--- config.mk ---
export PLATFORM = asap7
export DESIGN_NAME = rr_grant_arbiter
export DESIGN_NICKNAME = d
export VERILOG_FILES = /design/src/rtl/arb_pkg.sv /design/src/rtl/rr_pick.sv /design/src/rtl/rr_grant_arbiter.sv
export SDC_FILE = /design/constraint.sdc
export NUM_CORES = 1
export LEC_CHECK = 0
export BUFFER_PORTS_ARGS = -buffer_cell BUFx2_ASAP7_75t_R
export CAP_MARGIN = 25
export CELL_PAD_IN_SITES_DETAIL_PLACEMENT = 1
export CELL_PAD_IN_SITES_GLOBAL_PLACEMENT = 2
export CORE_MARGIN = 2
export CORE_UTILIZATION = 25
export CORNER = TC
export CTS_BUF_LIST = BUFx8_ASAP7_75t_R
export DETAILED_ROUTE_END_ITERATION = 16
export PLACE_DENSITY_LB_ADDON = 0.1
export SETUP_SLACK_MARGIN = 20.0
export SYNTH_ARGS = -nofsm -noshare
export SYNTH_HDL_FRONTEND = slang
export SYNTH_HIERARCHICAL = 1
export SYNTH_MINIMUM_KEEP_SIZE = 0
export SYNTH_SLANG_ARGS = --single-unit
--- constraint.sdc ---
# times in ps, capacitances in fF
create_clock -name clk -period 390 [get_ports clk]
set_input_delay 117 -clock clk [delete_from_list [all_inputs] [get_ports clk]]
set_output_delay 117 -clock clk [all_outputs]
set_load 0.5 [all_outputs]
--- src/rtl/arb_pkg.sv ---
// Shared types and constants for the round-robin grant arbiter.
// Optional feature macro: ARB_TIMEOUT_EN (see rr_grant_arbiter.sv).
package arb_pkg;

  localparam int unsigned DEFAULT_NUM_REQ = 4;
  localparam int unsigned DEFAULT_TIMEOUT = 16;

  typedef enum logic {
    IDLE,
    GRANT
  } arb_state_e;

  // Width of an owner index for n requesters (never below one bit).
  function automatic int unsigned id_width(input int unsigned n);
    return (n > 1) ? $clog2(n) : 1;
  endfunction

endpackage

--- src/rtl/rr_pick.sv ---
// Combinational highest-index-first pick over a request vector masked to the
// indices strictly below last_id, falling back to the whole vector when the
// masked set is empty. Requesters in i_excl never win.
module rr_pick
  import arb_pkg::*;
#(
  parameter  int unsigned NUM_REQ = DEFAULT_NUM_REQ,
  localparam int unsigned IDW     = id_width(NUM_REQ)
) (
  input  logic [NUM_REQ-1:0] i_req,
  input  logic [IDW-1:0]     i_last_id,
  input  logic [NUM_REQ-1:0] i_excl,
  output logic [IDW-1:0]     o_winner,
  output logic               o_any
);

  logic [NUM_REQ-1:0] w_below;
  logic [NUM_REQ-1:0] w_cand;
  logic [NUM_REQ-1:0] w_masked;
  logic [NUM_REQ-1:0] w_sel;

  // Build the rotation mask and choose between masked and full candidate sets.
  always_comb begin
    w_below = '0;
    for (int unsigned i = 0; i < NUM_REQ; i++) begin
      if (IDW'(i) < i_last_id) w_below[i] = 1'b1;
    end
    w_cand   = i_req & ~i_excl;
    w_masked = w_cand & w_below;
    w_sel    = (|w_masked) ? w_masked : w_cand;
    o_any    = |w_cand;
  end

  // Priority encode: ascending scan so the highest set index wins.
  always_comb begin
    o_winner = '0;
    for (int unsigned i = 0; i < NUM_REQ; i++) begin
      if (w_sel[i]) o_winner = IDW'(i);
    end
  end

endmodule

--- src/rtl/rr_grant_arbiter.sv ---
// Round-robin arbiter with grant-hold. The grant is registered and stays with
// its owner until the owner drops its request; on release the next winner is
// granted directly with no idle cycle.
// Optional feature macro: ARB_TIMEOUT_EN -- when defined, an owner holding the
// grant for TIMEOUT cycles is pre-empted if any other requester is waiting.
module rr_grant_arbiter
  import arb_pkg::*;
#(
  parameter  int unsigned NUM_REQ = DEFAULT_NUM_REQ,
  parameter  int unsigned TIMEOUT = DEFAULT_TIMEOUT,
  localparam int unsigned IDW     = id_width(NUM_REQ)
) (
  input  logic               clk,
  input  logic               rst_n,
  input  logic [NUM_REQ-1:0] req,
  output logic [NUM_REQ-1:0] gnt,
  output logic [IDW-1:0]     gnt_id,
  output logic               gnt_valid
);

  if (NUM_REQ < 2 || TIMEOUT < 2) begin : g_bad_cfg
    $error("rr_grant_arbiter: NUM_REQ and TIMEOUT must both be >= 2");
  end

  arb_state_e         r_state;
  logic [NUM_REQ-1:0] r_gnt;
  logic [IDW-1:0]     r_gnt_id;
  logic               r_valid;
  logic [IDW-1:0]     r_last_id;

  logic               w_owner_req;
  logic               w_preempt;
  logic [NUM_REQ-1:0] w_excl;
  logic [IDW-1:0]     w_winner;
  logic               w_any;
  logic [NUM_REQ-1:0] w_win_1h;

`ifdef ARB_TIMEOUT_EN
  localparam int unsigned CNT_W = $clog2(TIMEOUT);
  localparam logic [CNT_W-1:0] CNT_MAX = CNT_W'(TIMEOUT - 1);

  logic [CNT_W-1:0] r_cnt;

  // Pre-emption is only considered once the owner has used its full slot.
  always_comb begin
    w_preempt = (r_state == GRANT) && w_owner_req && (r_cnt == CNT_MAX);
  end
`else
  // Without the timeout the owner is never pre-empted.
  always_comb begin
    w_preempt = 1'b0;
  end
`endif

  // Owner status and exclusion mask feeding the pick.
  always_comb begin
    w_owner_req = |(req & r_gnt);
    w_excl      = w_preempt ? r_gnt : '0;
    w_win_1h    = NUM_REQ'(1) << w_winner;
  end

  rr_pick #(
    .NUM_REQ(NUM_REQ)
  ) u_pick (
    .i_req    (req),
    .i_last_id(r_last_id),
    .i_excl   (w_excl),
    .o_winner (w_winner),
    .o_any    (w_any)
  );

  // Grant FSM: idle/grant state, registered outputs and rotation pointer.
  always_ff @(posedge clk or negedge rst_n) begin
    if (!rst_n) begin
      r_state   <= IDLE;
      r_gnt     <= '0;
      r_gnt_id  <= '0;
      r_valid   <= 1'b0;
      r_last_id <= '0;
`ifdef ARB_TIMEOUT_EN
      r_cnt     <= '0;
`endif
    end else begin
      case (r_state)
        IDLE: begin
          if (w_any) begin
            r_state   <= GRANT;
            r_gnt     <= w_win_1h;
            r_gnt_id  <= w_winner;
            r_valid   <= 1'b1;
            r_last_id <= w_winner;
`ifdef ARB_TIMEOUT_EN
            r_cnt     <= '0;
`endif
          end
        end
        GRANT: begin
          // Owner still requesting: hold, unless its slot expired and someone
          // else is waiting (w_any already excludes the owner in that case).
          if (w_owner_req && !(w_preempt && w_any)) begin
`ifdef ARB_TIMEOUT_EN
            if (r_cnt != CNT_MAX) r_cnt <= r_cnt + 1'b1;
`endif
          end else if (w_any) begin
            r_gnt     <= w_win_1h;
            r_gnt_id  <= w_winner;
            r_valid   <= 1'b1;
            r_last_id <= w_winner;
`ifdef ARB_TIMEOUT_EN
            r_cnt     <= '0;
`endif
          end else begin
            r_state  <= IDLE;
            r_gnt    <= '0;
            r_gnt_id <= '0;
            r_valid  <= 1'b0;
`ifdef ARB_TIMEOUT_EN
            r_cnt    <= '0;
`endif
          end
        end
        default: begin
          r_state  <= IDLE;
          r_gnt    <= '0;
          r_gnt_id <= '0;
          r_valid  <= 1'b0;
        end
      endcase
    end
  end

  assign gnt       = r_gnt;
  assign gnt_id    = r_gnt_id;
  assign gnt_valid = r_valid;

endmodule

; ---- Word-level counts from Yosys, hierarchy flattened
; Index checks and enable logic that the tools add are counted.
[totals]
in_bits = 6
word_cells = 42
regBits = 10
out_inout_bits = 7
[classes]
magnitude_cmp = 3
n_reduce_logical = 4
n_shift = 1
muxes = 24
n_eq_ne = 2
bitwise = 3
[op_table]
columns = operator, count
row1 = $mux W4, 4
row2 = $mux W2, 7
row3 = $reduce_or A4 Y1, 3
row4 = $mux W1, 8
row5 = $pmux W2 S2, 2
row6 = $pmux W4 S2, 1
row7 = $and A4 B3 Y4, 1
row8 = $and A4 B4 Y4, 1
row9 = $lt A1 B2 Y1 const A, 2
row10 = $ne A2 B2 Y1 const B, 2
row11 = $pmux W1 S2, 2
row12 = $shl A1 B2 Y4 const A, 1
row13 = $lt A2 B2 Y1 const A, 1
row14 = $reduce_and A2 Y1, 1
row15 = $not A1 Y1, 1

; ---- Depth between registers and ports, before layout
; Gate-level depths: netlist of the first run.
[depth]
depth_word = 12
mapped_depth = 8
depth_no_buf = 8

; ---- Hierarchy
; Netlist of the first run, hierarchy kept.
[modules_own_cells]
columns = mod, cells_per_inst, n_inst, area_each_um2, seq_area_each_um2
row1 = rr_grant_arbiter, 52, 1, 7.538, 3.791
row2 = rr_pick, 23, 1, 2.172, 0.000

; ---- Least setup slack after synthesis of the first run
; Ideal clock, no wire load.
[synth_timing]
kind = input to register
from = input req[1]
to = register r_gnt[2] (netlist: gnt[2])
n_path_buf = 0
stages = 7
setup_slack_ps = 83.8
setup_time_ps = 21.3
arrival_time_ps = 284.8
required_time_ps = 368.7
path_cell_list = AO22x2 OA211x2 OA22x2 INVx1 AND2x2 AO21x1 AO221x1
[synth_between]
elab_chain_len = 10
word_cells_on_any_way = 17
cone_classes = 2 x eq/ne / 1 x shift / 8 x mux / 2 x bitwise / 4 x reduce/logical
[synth_lines]
columns = element, line_no
row1 = from (decl), rr_grant_arbiter.sv:15  ; input logic [NUM_REQ-1:0] req,
row2 = $and A4 B3 Y4, rr_pick.sv:29  ; w_masked = w_cand & w_below;
row3 = $reduce_or A4 Y1, rr_pick.sv:30  ; w_sel = (|w_masked) ? w_masked : w_cand;
row4 = $mux W4 (*), rr_pick.sv:30
row5 = $mux W1, rr_pick.sv:38  ; if (w_sel[i]) o_winner = IDW'(i);
row6 = $mux W2, rr_pick.sv:38
row7 = $mux W2 (*), rr_pick.sv:38
row8 = named net w_winner[0], rr_grant_arbiter.sv:34  ; logic [IDW-1:0] w_winner;
row9 = $shl A1 B2 Y4 (*), rr_grant_arbiter.sv:59  ; w_win_1h = NUM_REQ'(1) << w_winner;
row10 = $mux W4, rr_grant_arbiter.sv:104  ; end else if (w_any) begin
row11 = $mux W4, rr_grant_arbiter.sv:100  ; if (w_owner_req && !(w_preempt && w_any)) begin
row12 = $pmux W4 S2 (*), rr_grant_arbiter.sv:84  ; case (r_state)
row13 = to (signal assigned), rr_grant_arbiter.sv:88  ; r_gnt <= w_win_1h;
row14 = to (signal assigned), rr_grant_arbiter.sv:105  ; r_gnt <= w_win_1h;
row15 = to (decl), rr_grant_arbiter.sv:26  ; logic [NUM_REQ-1:0] r_gnt;
; The timed path passes the listed nets; every way through them passes the cells marked *. The select of a mux whose other input is x is not followed.
; A chain may end at the register's enable or synchronous reset.

; ---- Final worst setup path of the first run
[layout_timing]
from = input req[1]
to = register r_gnt[3] (netlist: gnt[3])
[layout_between]
word_cells_on_any_way = 17
cone_classes = 2 x eq/ne / 1 x shift / 8 x mux / 2 x bitwise / 4 x reduce/logical
[layout_lines]
columns = element, line_no
row1 = $reduce_or A4 Y1 (*), rr_pick.sv:31  ; o_any = |w_cand;
row2 = named net w_any, rr_grant_arbiter.sv:35  ; logic w_any;
row3 = $mux W4, rr_grant_arbiter.sv:104
row4 = $mux W4, rr_grant_arbiter.sv:100
row5 = $pmux W4 S2, rr_grant_arbiter.sv:84
; Marks and branches as above.

==> flow_metrics.env, run 1 <==
export IMPL_hpwlAfterDp_um=182.6
export IMPL_hold_violations=0
export IMPL_dieWidth_um=10.23
export IMPL_total_power_mw=0.1838
export IMPL_core_area_um2=36.57
export IMPL_syn_inst=75
export IMPL_die_area_um2=104.7
export IMPL_rsz0062_at_grt="false"
export IMPL_io_buffers=12
export IMPL_drc_errors=0
export IMPL_setup_ws_ps=93.74
export IMPL_ant_nets=0
export IMPL_cts_htree_levels=1
export IMPL_cts_tree="built"
export IMPL_ctsHoldBuffers=0
export IMPL_p_leak_nw=8.476
export IMPL_cts_buffers=3
export IMPL_skew_ps=1.200
export IMPL_io_pin_count=13
export IMPL_cts_setup_buffers=0
export IMPL_syn_area_per_cell_um2=0.1295
export IMPL_grt_max_degree=11
export IMPL_clk_path_buf_depth=2
export IMPL_finalWirelength_um=217
export IMPL_max_slew_margin_pct=83.02
export IMPL_vias_per_cell=5.074
export IMPL_ys_seq_area_share_pct=39.04
export IMPL_post_synth_num_cell_types=27
export IMPL_arrival_ps=321
export IMPL_rows=22
export IMPL_worstHoldPathCells=1
export IMPL_cts_num_sinks=10
export IMPL_end_kind="register"
export IMPL_p_per_area_mw_per_mm2=13990
export IMPL_drv_slew=0
export IMPL_grt_first_pass_wirelength_um=357
export IMPL_setup_viol=0
export IMPL_layout_cells_non_filler=148
export IMPL_ir_drop_uv=2102
export IMPL_grtUsageTotal_pct=2.784
export IMPL_period_share_pct=75.97
export IMPL_grt_pass1_vias=791
export IMPL_finalInstanceArea_um2=13.14
export IMPL_synth_area_um2=9.710
export IMPL_cts_resized=0
export IMPL_clockRootBuffer="BUFx8"
export IMPL_max_freq_mhz=3375
export IMPL_syn2layout_area_growth_pct=35.29
export IMPL_synth_seq_cells=10
export IMPL_antenna_cells=0
export IMPL_clk_latency_ps=43
export IMPL_post_route_min_period_ps=296.3
export IMPL_initial_utilization_pct=26.55
export IMPL_drive_above_1_share_pct=39.42
export IMPL_overflow=0
export IMPL_cp_required_ps=415
export IMPL_maxCapViolations=0
export IMPL_vias=751
export IMPL_hold_class="reg2reg"
export IMPL_final_util_pct=35.93
export IMPL_clkTransAtPathRegs_ps=12
export IMPL_pre_cts_ws_ps=46.64
export IMPL_dp_cells=144
export IMPL_num_fill_cells=254
export IMPL_status="finished clean"
export IMPL_drt_iter0_markers=34
export IMPL_yosysWarnings=33
export IMPL_gp_congestion=0.4942
export IMPL_reg2reg_depth=8
export IMPL_nets=111
export IMPL_start_kind="primary input"
export IMPL_crit_fanout=6
export IMPL_die_h_um=10.23
export IMPL_first_pass_iters=3
export IMPL_placed_area_um2=12.44
export IMPL_avgRoutedWirePerCell_um=1.466
export IMPL_critPathKind="in2reg"
export IMPL_whs_ps=57.62
export IMPL_worstMarginPinSlew_ps=54.33
export IMPL_tns_ps=0
[kinds of logic (layout without fill, tap and decap cells)]
group | Yosys count | count (layout) | synth area share [%]
AO/OA/AOI/OAI | 24 | 24 | 31.68
AND/OR/NAND/NOR | 20 | 20 | 18.77
buffers and inverters | 19 | 35 | 9.610
flip-flops | 10 | 10 | 39.04
other | 2 | 15 | 0.9009
[flip-flops by register name, summed over array words and instances (netlist names)]
name       flops
r_state        1
r_last_id      2
gnt_id         2
gnt            4
gnt_valid      1
[Yosys cell counts]
cell / instances / area (um2)
INVx1: 14 / 0.6124
DFFASRHQNx1: 10 / 3.791
NAND2x1: 6 / 0.5249
AO22x2: 5 / 0.7290
AND2x2: 4 / 0.3499
INVx2: 4 / 0.2333
AO32x1: 3 / 0.3499
NOR2x1: 3 / 0.2624
OAI22x1: 3 / 0.4374
AO21x1: 2 / 0.1750
OA21x2: 2 / 0.2041
OA22x2: 2 / 0.2916
OR2x2: 2 / 0.1750
OR3x1: 2 / 0.1750
AND3x1: 1 / 0.08748
AND3x2: 1 / 0.1021
AO21x2: 1 / 0.1021
AO221x1: 1 / 0.1458
AO221x2: 1 / 0.1604
AO22x1: 1 / 0.1312
AOI21x1: 1 / 0.1166
INVx4: 1 / 0.08748
NOR2x2: 1 / 0.1458
OA211x2: 1 / 0.1166
OAI21x1: 1 / 0.1166
TIEHIx1: 1 / 0.04374
TIELOx1: 1 / 0.04374
[critical path, cell delays in order]
cell and delay (ps):
BUFx2 19, AO22x2 33, AO221x2 49, INVx1 28, AO22x1 30, AO32x1 25
AO21x1 17
[cell usage in the layout (no fill, tap or decap), types with 4 or more instances in the layout]
cell type / netlist / routed
BUFx8: 0 / 4
BUFx2: 0 / 12
TIELOx1: 1 / 5
INVx2: 4 / 4
NAND2x1: 6 / 6
AND2x2: 4 / 4
INVx1: 14 / 14
TIEHIx1: 1 / 10
AO22x2: 5 / 5
DFFASRHQNx1: 10 / 10
[report_power, final]
part | internal [mW] | switching, mW
combinational | 0.0390 | 0.0440
sequential | 0.0459 | 0.00799
clock | 0.0345 | 0.0124
[cell type report]
type                    count  area [um2]  share of cell area [%]
multi-input cells          44       4.899                   37.29
flip-flops and latches     10       3.791                   28.86
well taps                  44       1.283                   9.767
inverters                  19      0.9331                   7.103
repair buffers             12      0.8748                   6.659
clock buffers               4      0.6998                   5.327
tie cells                  15      0.6561                   4.994
[final timing paths]
path	end	slack, ps	startpoint
setup / recovery	gnt[3]$_DFFE_PN0P_	94	req[1]
hold / removal	r_last_id[0]$_DFFE_PN0P_	58	r_last_id[0]$_DFFE_PN0P_
setup reg to reg	gnt[3]$_DFFE_PN0P_	102	r_last_id[0]$_DFFE_PN0P_
hold reg to reg	r_last_id[0]$_DFFE_PN0P_	58	r_last_id[0]$_DFFE_PN0P_
max in group asynchronous	gnt[3]$_DFFE_PN0P_	303	rst_n
min in group asynchronous	gnt_valid$_DFFE_PN0P_	76	rst_n
[per-layer routing]
| layer | GRT usage, % | vias up | wire, um |
|---|---|---|---|
| M7 | 0 | - | 0 |
| M6 | 0 | 0 | 0 |
| M5 | 1.064 | 0 | 11 |
| M4 | 1.153 | 16 | 6 |
| M3 | 6.166 | 16 | 117 |
| M2 | 5.054 | 423 | 82 |
| M1 | - | 296 | - |
No activity file was read; power rests on OpenSTA's default activity.
==> inputs of run 2 (changes only) <==
==> constraint.sdc (replaced) <==
# times in ps, capacitances in fF
create_clock -name clk -period 270 [get_ports clk]
set_input_delay 81 -clock clk [delete_from_list [all_inputs] [get_ports clk]]
set_output_delay 81 -clock clk [all_outputs]
set_load 0.5 [all_outputs]
==> flow_metrics.env, run 2 (synthesized netlist as in run 1, its figures left out) <==
export IMPL_dp_cells=155
export IMPL_finalWirelength_um=228
export IMPL_grt_pass1_vias=791
export IMPL_nets=123
export IMPL_final_cell_mix="BUFx2, INVx1, BUFx3, DFFASRHQNx1, TIEHIx1"
export IMPL_total_power_mw=0.2726
export IMPL_tns_ps=0
export IMPL_rsz0062_at_grt="true"
export IMPL_first_pass_iters=2
export IMPL_p_leak_nw=10.07
export IMPL_grtUsageTotal_pct=2.915
export IMPL_rrSetupSlack_ps=10
export IMPL_layout_cells_non_filler=159
export IMPL_pwr_share_seq_pct=28.4
export IMPL_post_route_min_period_ps=259.8
export IMPL_core_area_um2=36.57
export IMPL_largest_register_ffs=4
export IMPL_critPathKind="reg2reg"
export IMPL_setup_viol=0
export IMPL_drive_above_1_share_pct=47.83
export IMPL_io_buffers=12
export IMPL_clk_latency_ps=42
export IMPL_p_per_area_mw_per_mm2=19100
export IMPL_hold_class="in2async"
export IMPL_power_switching_mw=0.09586
export IMPL_num_fill_cells=227
export IMPL_clkTransAtPathRegs_ps=11
export IMPL_cts_num_sinks=10
export IMPL_max_freq_mhz=3849
export IMPL_crit_fanout=4
export IMPL_drc_errors=0
export IMPL_end_kind="register"
export IMPL_route_m4_wl_um=14
export IMPL_r2r_end="gnt[3]$_DFFE_PN0P_"
export IMPL_ctsHoldBuffers=0
export IMPL_multi_input_comb_area_um2=5.059
export IMPL_initial_utilization_pct=26.55
export IMPL_overflow=0
export IMPL_avgRoutedWirePerCell_um=1.434
export IMPL_p_comb_share_pct=52.2
export IMPL_drt_iter0_markers=14
export IMPL_route_m3_wl_um=111
export IMPL_routedLengthm2_um=89
export IMPL_worstMarginPinSlew_ps=57.20
export IMPL_period_share_pct=96.22
export IMPL_max_slew_margin_pct=82.13
export IMPL_cpMaxStageDelayCell="DFFASRHQNx1"
export IMPL_slowest_delay_ps=63
export IMPL_antenna_cells=0
export IMPL_hold_violations=0
export IMPL_cts_buffers=3
export IMPL_layout_commonest_cell="BUFx2"
export IMPL_clockRootBuffer="BUFx8"
export IMPL_grt_first_pass_wirelength_um=374
export IMPL_syn2layout_area_growth_pct=47.00
export IMPL_die_h_um=10.23
export IMPL_ir_drop_uv=4372
export IMPL_vias=793
export IMPL_die_area_um2=104.7
export IMPL_gp_congestion=0.4894
export IMPL_cts_tree="built"
export IMPL_critPathCapture="gnt[3]$_DFFE_PN0P_"
export IMPL_hpwlAfterDp_um=188.6
export IMPL_vias_per_cell=4.987
export IMPL_startpoint="r_last_id[0]$_DFFE_PN0P_"
export IMPL_switching_share_pct=35.17
export IMPL_clk_path_buf_depth=2
export IMPL_status="finished clean"
export IMPL_io_pin_count=13
export IMPL_start_kind="register"
export IMPL_dieWidth_um=10.23
export IMPL_clkPwrFrac_pct=19.3
export IMPL_p_int_mw=0.1767
export IMPL_drv_slew=0
export IMPL_r2r_start="r_last_id[0]$_DFFE_PN0P_"
export IMPL_grt_max_degree=11
export IMPL_skew_ps=0.7416
export IMPL_ant_nets=0
export IMPL_arrival_ps=296
export IMPL_maxCapViolations=0
export IMPL_cts_htree_levels=1
export IMPL_cp_required_ps=307
export IMPL_cp_cell_sequence="INVx2, AND3x4, OAI22x1, OA22x2, AND2x4, AO22x1, AO32x1, AO21x1"
export IMPL_final_seq_area_um2=3.791
export IMPL_rows=22
export IMPL_reg2reg_depth=8
==> run 2: cell type report <==
| class | instances | share of cell area (%) |
|---|---|---|
| well taps | 44 | 8.989 |
| tie cells | 15 | 4.597 |
| clock buffers | 3 | 3.677 |
| inverters | 19 | 6.844 |
| multi-input cells | 44 | 35.44 |
| repair buffers | 24 | 13.89 |
| flip-flops and latches | 10 | 26.56 |
==> run 2: worst min path at each step <==
| stage | endpoint | cells after the start | startpoint | slack (ps) |
|---|---|---|---|---|
| 2_1_floorplan | r_last_id[0]$_DFFE_PN0P_ | 1 | r_last_id[0]$_DFFE_PN0P_ | 55 |
| 5_1_grt | gnt_valid$_DFFE_PN0P_ | 1 | rst_n | 41 |
| 4_1_cts | gnt_valid$_DFFE_PN0P_ | 1 | rst_n | 41 |
| 3_5_place_dp | r_last_id[0]$_DFFE_PN0P_ | 2 | r_last_id[0]$_DFFE_PN0P_ | 71 |
| 3_3_place_gp | r_last_id[0]$_DFFE_PN0P_ | 2 | r_last_id[0]$_DFFE_PN0P_ | 71 |
| 6_report | gnt_valid$_DFFE_PN0P_ | 1 | rst_n | 40 |
==> run 2: power groups by stage <==
| stage | logic, mW | clock network [mW] | registers, mW |
|---|---|---|---|
| 2_1_floorplan | 0.0942 | 0 | 0.0776 |
| 3_3_place_gp | 0.142 | 0 | 0.0779 |
| 3_5_place_dp | 0.143 | 0 | 0.0779 |
| 4_1_cts | 0.145 | 0.0536 | 0.0777 |
| 5_1_grt | 0.152 | 0.0548 | 0.0787 |
| 6_report | 0.142 | 0.0527 | 0.0775 |
==> run 2: stage by stage <==
stage               hold WS (ps)  setup slack, ps  util (%)  cell area [um2]
floorplan                  55.26            1.670         -            10.41
global placement           71.17           -22.37     37.16            13.59
detailed placement         70.62           -22.12     37.16            13.59
CTS                        41.01            8.806     39.04            14.27
global route               41.26            2.821     39.04            14.27
finish                     40.21            10.20     39.04            14.27
==> run 2: worst max-delay path: cells and delay by family (launching register included) <==
| family | cells | cell delay [ps] |
|---|---|---|
| flip-flops | 1 | 63 |
| AO/OA/AOI/OAI | 5 | 121 |
| AND/OR/NAND/NOR | 2 | 52 |
| buffers and inverters | 1 | 17 |
==> run 2: repair_timing <==
item | 4_1_cts | 5_1_grt
resized for setup | 2 | 0
setup endpoints to repair | 2 | 2
pin swaps | 3 | 0
setup buffers | 1 | 0
==> run 2: routing by layer <==
metal	GRT usage, %	part of all wire (%)	vias up
M3	5.711	49	32
M2	5.755	39	429
M5	1.187	5.7	0
M6	0	0	0
M1	-	-	319
M7	0	0	-
M4	1.590	6.1	13
==> inputs of run 3 (changes only) <==
--- a/config.mk
+++ b/config.mk
@@ -14,6 +14,7 @@
 export CORNER = TC
 export CTS_BUF_LIST = BUFx8_ASAP7_75t_R
 export DETAILED_ROUTE_END_ITERATION = 16
+export MAX_ROUTING_LAYER = M5
 export PLACE_DENSITY_LB_ADDON = 0.1
 export SETUP_SLACK_MARGIN = 20.0
 export SYNTH_ARGS = -nofsm -noshare
==> flow_metrics.env, run 3 (synthesized netlist as in run 1, its figures left out) <==
export IMPL_tns_ps=0
export IMPL_cpMaxStageDelayCell="DFFASRHQNx1"
export IMPL_initial_utilization_pct=26.55
export IMPL_syn2layout_area_growth_pct=49.70
export IMPL_rrSetupSlack_ps=9
export IMPL_crit_family="compound AO/OA/AOI/OAI gates"
export IMPL_crit_buf_inv=1
export IMPL_end_kind="register"
export IMPL_cts_buffers=3
export IMPL_core_area_um2=36.57
export IMPL_p_comb_share_pct=50.0
export IMPL_rows=22
export IMPL_clockRootBuffer="BUFx8"
export IMPL_placed_area_um2=13.68
export IMPL_die_h_um=10.23
export IMPL_antenna_cells=0
export IMPL_status="finished clean"
export IMPL_p_int_mw=0.1914
export IMPL_cts_num_sinks=10
export IMPL_drt_iter0_markers=20
export IMPL_finalInstanceArea_um2=14.54
export IMPL_r2r_start="r_last_id[0]$_DFFE_PN0P_"
export IMPL_power_switching_mw=0.09654
export IMPL_finalWirelength_um=219
export IMPL_largest_register_ffs=4
export IMPL_skew_ps=0.9382
export IMPL_start_kind="register"
export IMPL_gp_congestion=0.5411
export IMPL_vias_per_cell=4.863
export IMPL_p_per_area_mw_per_mm2=19810
export IMPL_first_pass_iters=2
export IMPL_hold_violations=0
export IMPL_num_fill_cells=245
export IMPL_hold_class="in2async"
export IMPL_overflow=0
export IMPL_avgRoutedWirePerCell_um=1.360
export IMPL_drc_errors=0
export IMPL_period_share_pct=96.65
export IMPL_cp_required_ps=307
export IMPL_rsz0062_at_grt="true"
export IMPL_clkPwrFrac_pct=23.2
export IMPL_ant_nets=0
export IMPL_final_util_pct=39.75
export IMPL_io_pin_count=13
export IMPL_hpwlAfterDp_um=185.5
export IMPL_clk_latency_ps=42
export IMPL_clk_path_buf_depth=2
export IMPL_worst_path_stages=8
export IMPL_total_power_mw=0.2880
export IMPL_grt_pass1_vias=784
export IMPL_clkTransAtPathRegs_ps=11
export IMPL_whs_ps=39.96
export IMPL_pwr_share_seq_pct=26.8
export IMPL_max_slew_margin_pct=82.46
export IMPL_crit_fanout=4
export IMPL_cp_cell_sequence="INVx2, AND3x4, OAI22x1, OA22x2, AND2x4, AO22x1, AO32x1, AO21x1"
export IMPL_final_cell_mix="BUFx2, BUFx3, INVx1, DFFASRHQNx1, TIEHIx1"
export IMPL_critPathKind="reg2reg"
export IMPL_maxCapViolations=0
export IMPL_grt_max_degree=11
export IMPL_nets=124
export IMPL_switching_share_pct=33.53
export IMPL_post_route_min_period_ps=261.0
export IMPL_r2r_end="gnt[3]$_DFFE_PN0P_"
export IMPL_reg2reg_depth=8
export IMPL_dieWidth_um=10.23
export IMPL_cts_htree_levels=1
export IMPL_ctsHoldBuffers=0
export IMPL_startpoint="r_last_id[0]$_DFFE_PN0P_"
export IMPL_dp_cells=156
export IMPL_ir_drop_uv=4209
export IMPL_pre_cts_ws_ps=-22.67
export IMPL_die_area_um2=104.7
export IMPL_worstMarginPinSlew_ps=56.13
export IMPL_max_freq_mhz=3832
export IMPL_slowest_delay_ps=64
export IMPL_drive_above_1_share_pct=48.72
export IMPL_io_buffers=12
export IMPL_cts_tree="built"
export IMPL_critPathCapture="gnt[3]$_DFFE_PN0P_"
export IMPL_setup_viol=0
export IMPL_arrival_ps=298
export IMPL_grt_first_pass_wirelength_um=367
export IMPL_p_leak_nw=10.42
export IMPL_grtUsageTotal_pct=3.733
export IMPL_vias=783
export IMPL_layout_cells_non_filler=161
export IMPL_drv_slew=0
export IMPL_setup_ws_ps=9.036
[run 3: layout make-up]
| cell class | instances | area [um2] | share of cell area, % |
|---|---|---|---|
| multi-input combinational | 44 | 5.059 | 34.80 |
| sequential | 10 | 3.791 | 26.08 |
| tie | 15 | 0.6561 | 4.514 |
| tap | 44 | 1.283 | 8.826 |
| clock buffer | 4 | 0.6998 | 4.814 |
| timing repair buffer | 25 | 2.070 | 14.24 |
| inverter | 19 | 0.9769 | 6.720 |
[run 3: power by group through the flow]
stage	sequential (mW)	clock [mW]	combinational, mW
floorplan	0.0776	0	0.0942
finish	0.0773	0.0667	0.144
global placement	0.0779	0	0.143
global route	0.0785	0.0698	0.154
detailed placement	0.0779	0	0.142
CTS	0.0775	0.0677	0.144
[run 3: worst min path at each step]
stage / end / slack, ps
after floorplan: r_last_id[0]$_DFFE_PN0P_ / 55
after global placement: r_last_id[0]$_DFFE_PN0P_ / 71
after detailed placement: r_last_id[0]$_DFFE_PN0P_ / 71
after CTS: gnt_valid$_DFFE_PN0P_ / 40
after global routing: gnt[2]$_DFFE_PN0P_ / 40
final: gnt[2]$_DFFE_PN0P_ / 40
[run 3: what timing repair did]
item / CTS / global route
setup buffers: 0 / 1
pin swaps: 2 / 1
setup endpoints to repair: 2 / 2
gates cloned: 0 / 0
resized for setup: 2 / 0
[run 3: per-layer routing]
layer  up-vias  track usage (%)  wire length [um]  part of all wire, %
M6           0                -                 0                    0
M1         322                -                 -                    -
M3          20            5.194               100                   46
M7           -                -                 0                    0
M4          13            1.351                11                  5.0
M2         428            5.792                89                   41
M5           0            1.800                17                  7.8
[run 3: worst reg2reg max path, stage delays in order (launching register included)]
cell	delay (ps)
DFFASRHQNx1	64
INVx2	18
AND3x4	33
OAI22x1	14
OA22x2	30
AND2x4	20
AO22x1	24
AO32x1	30
AO21x1	23
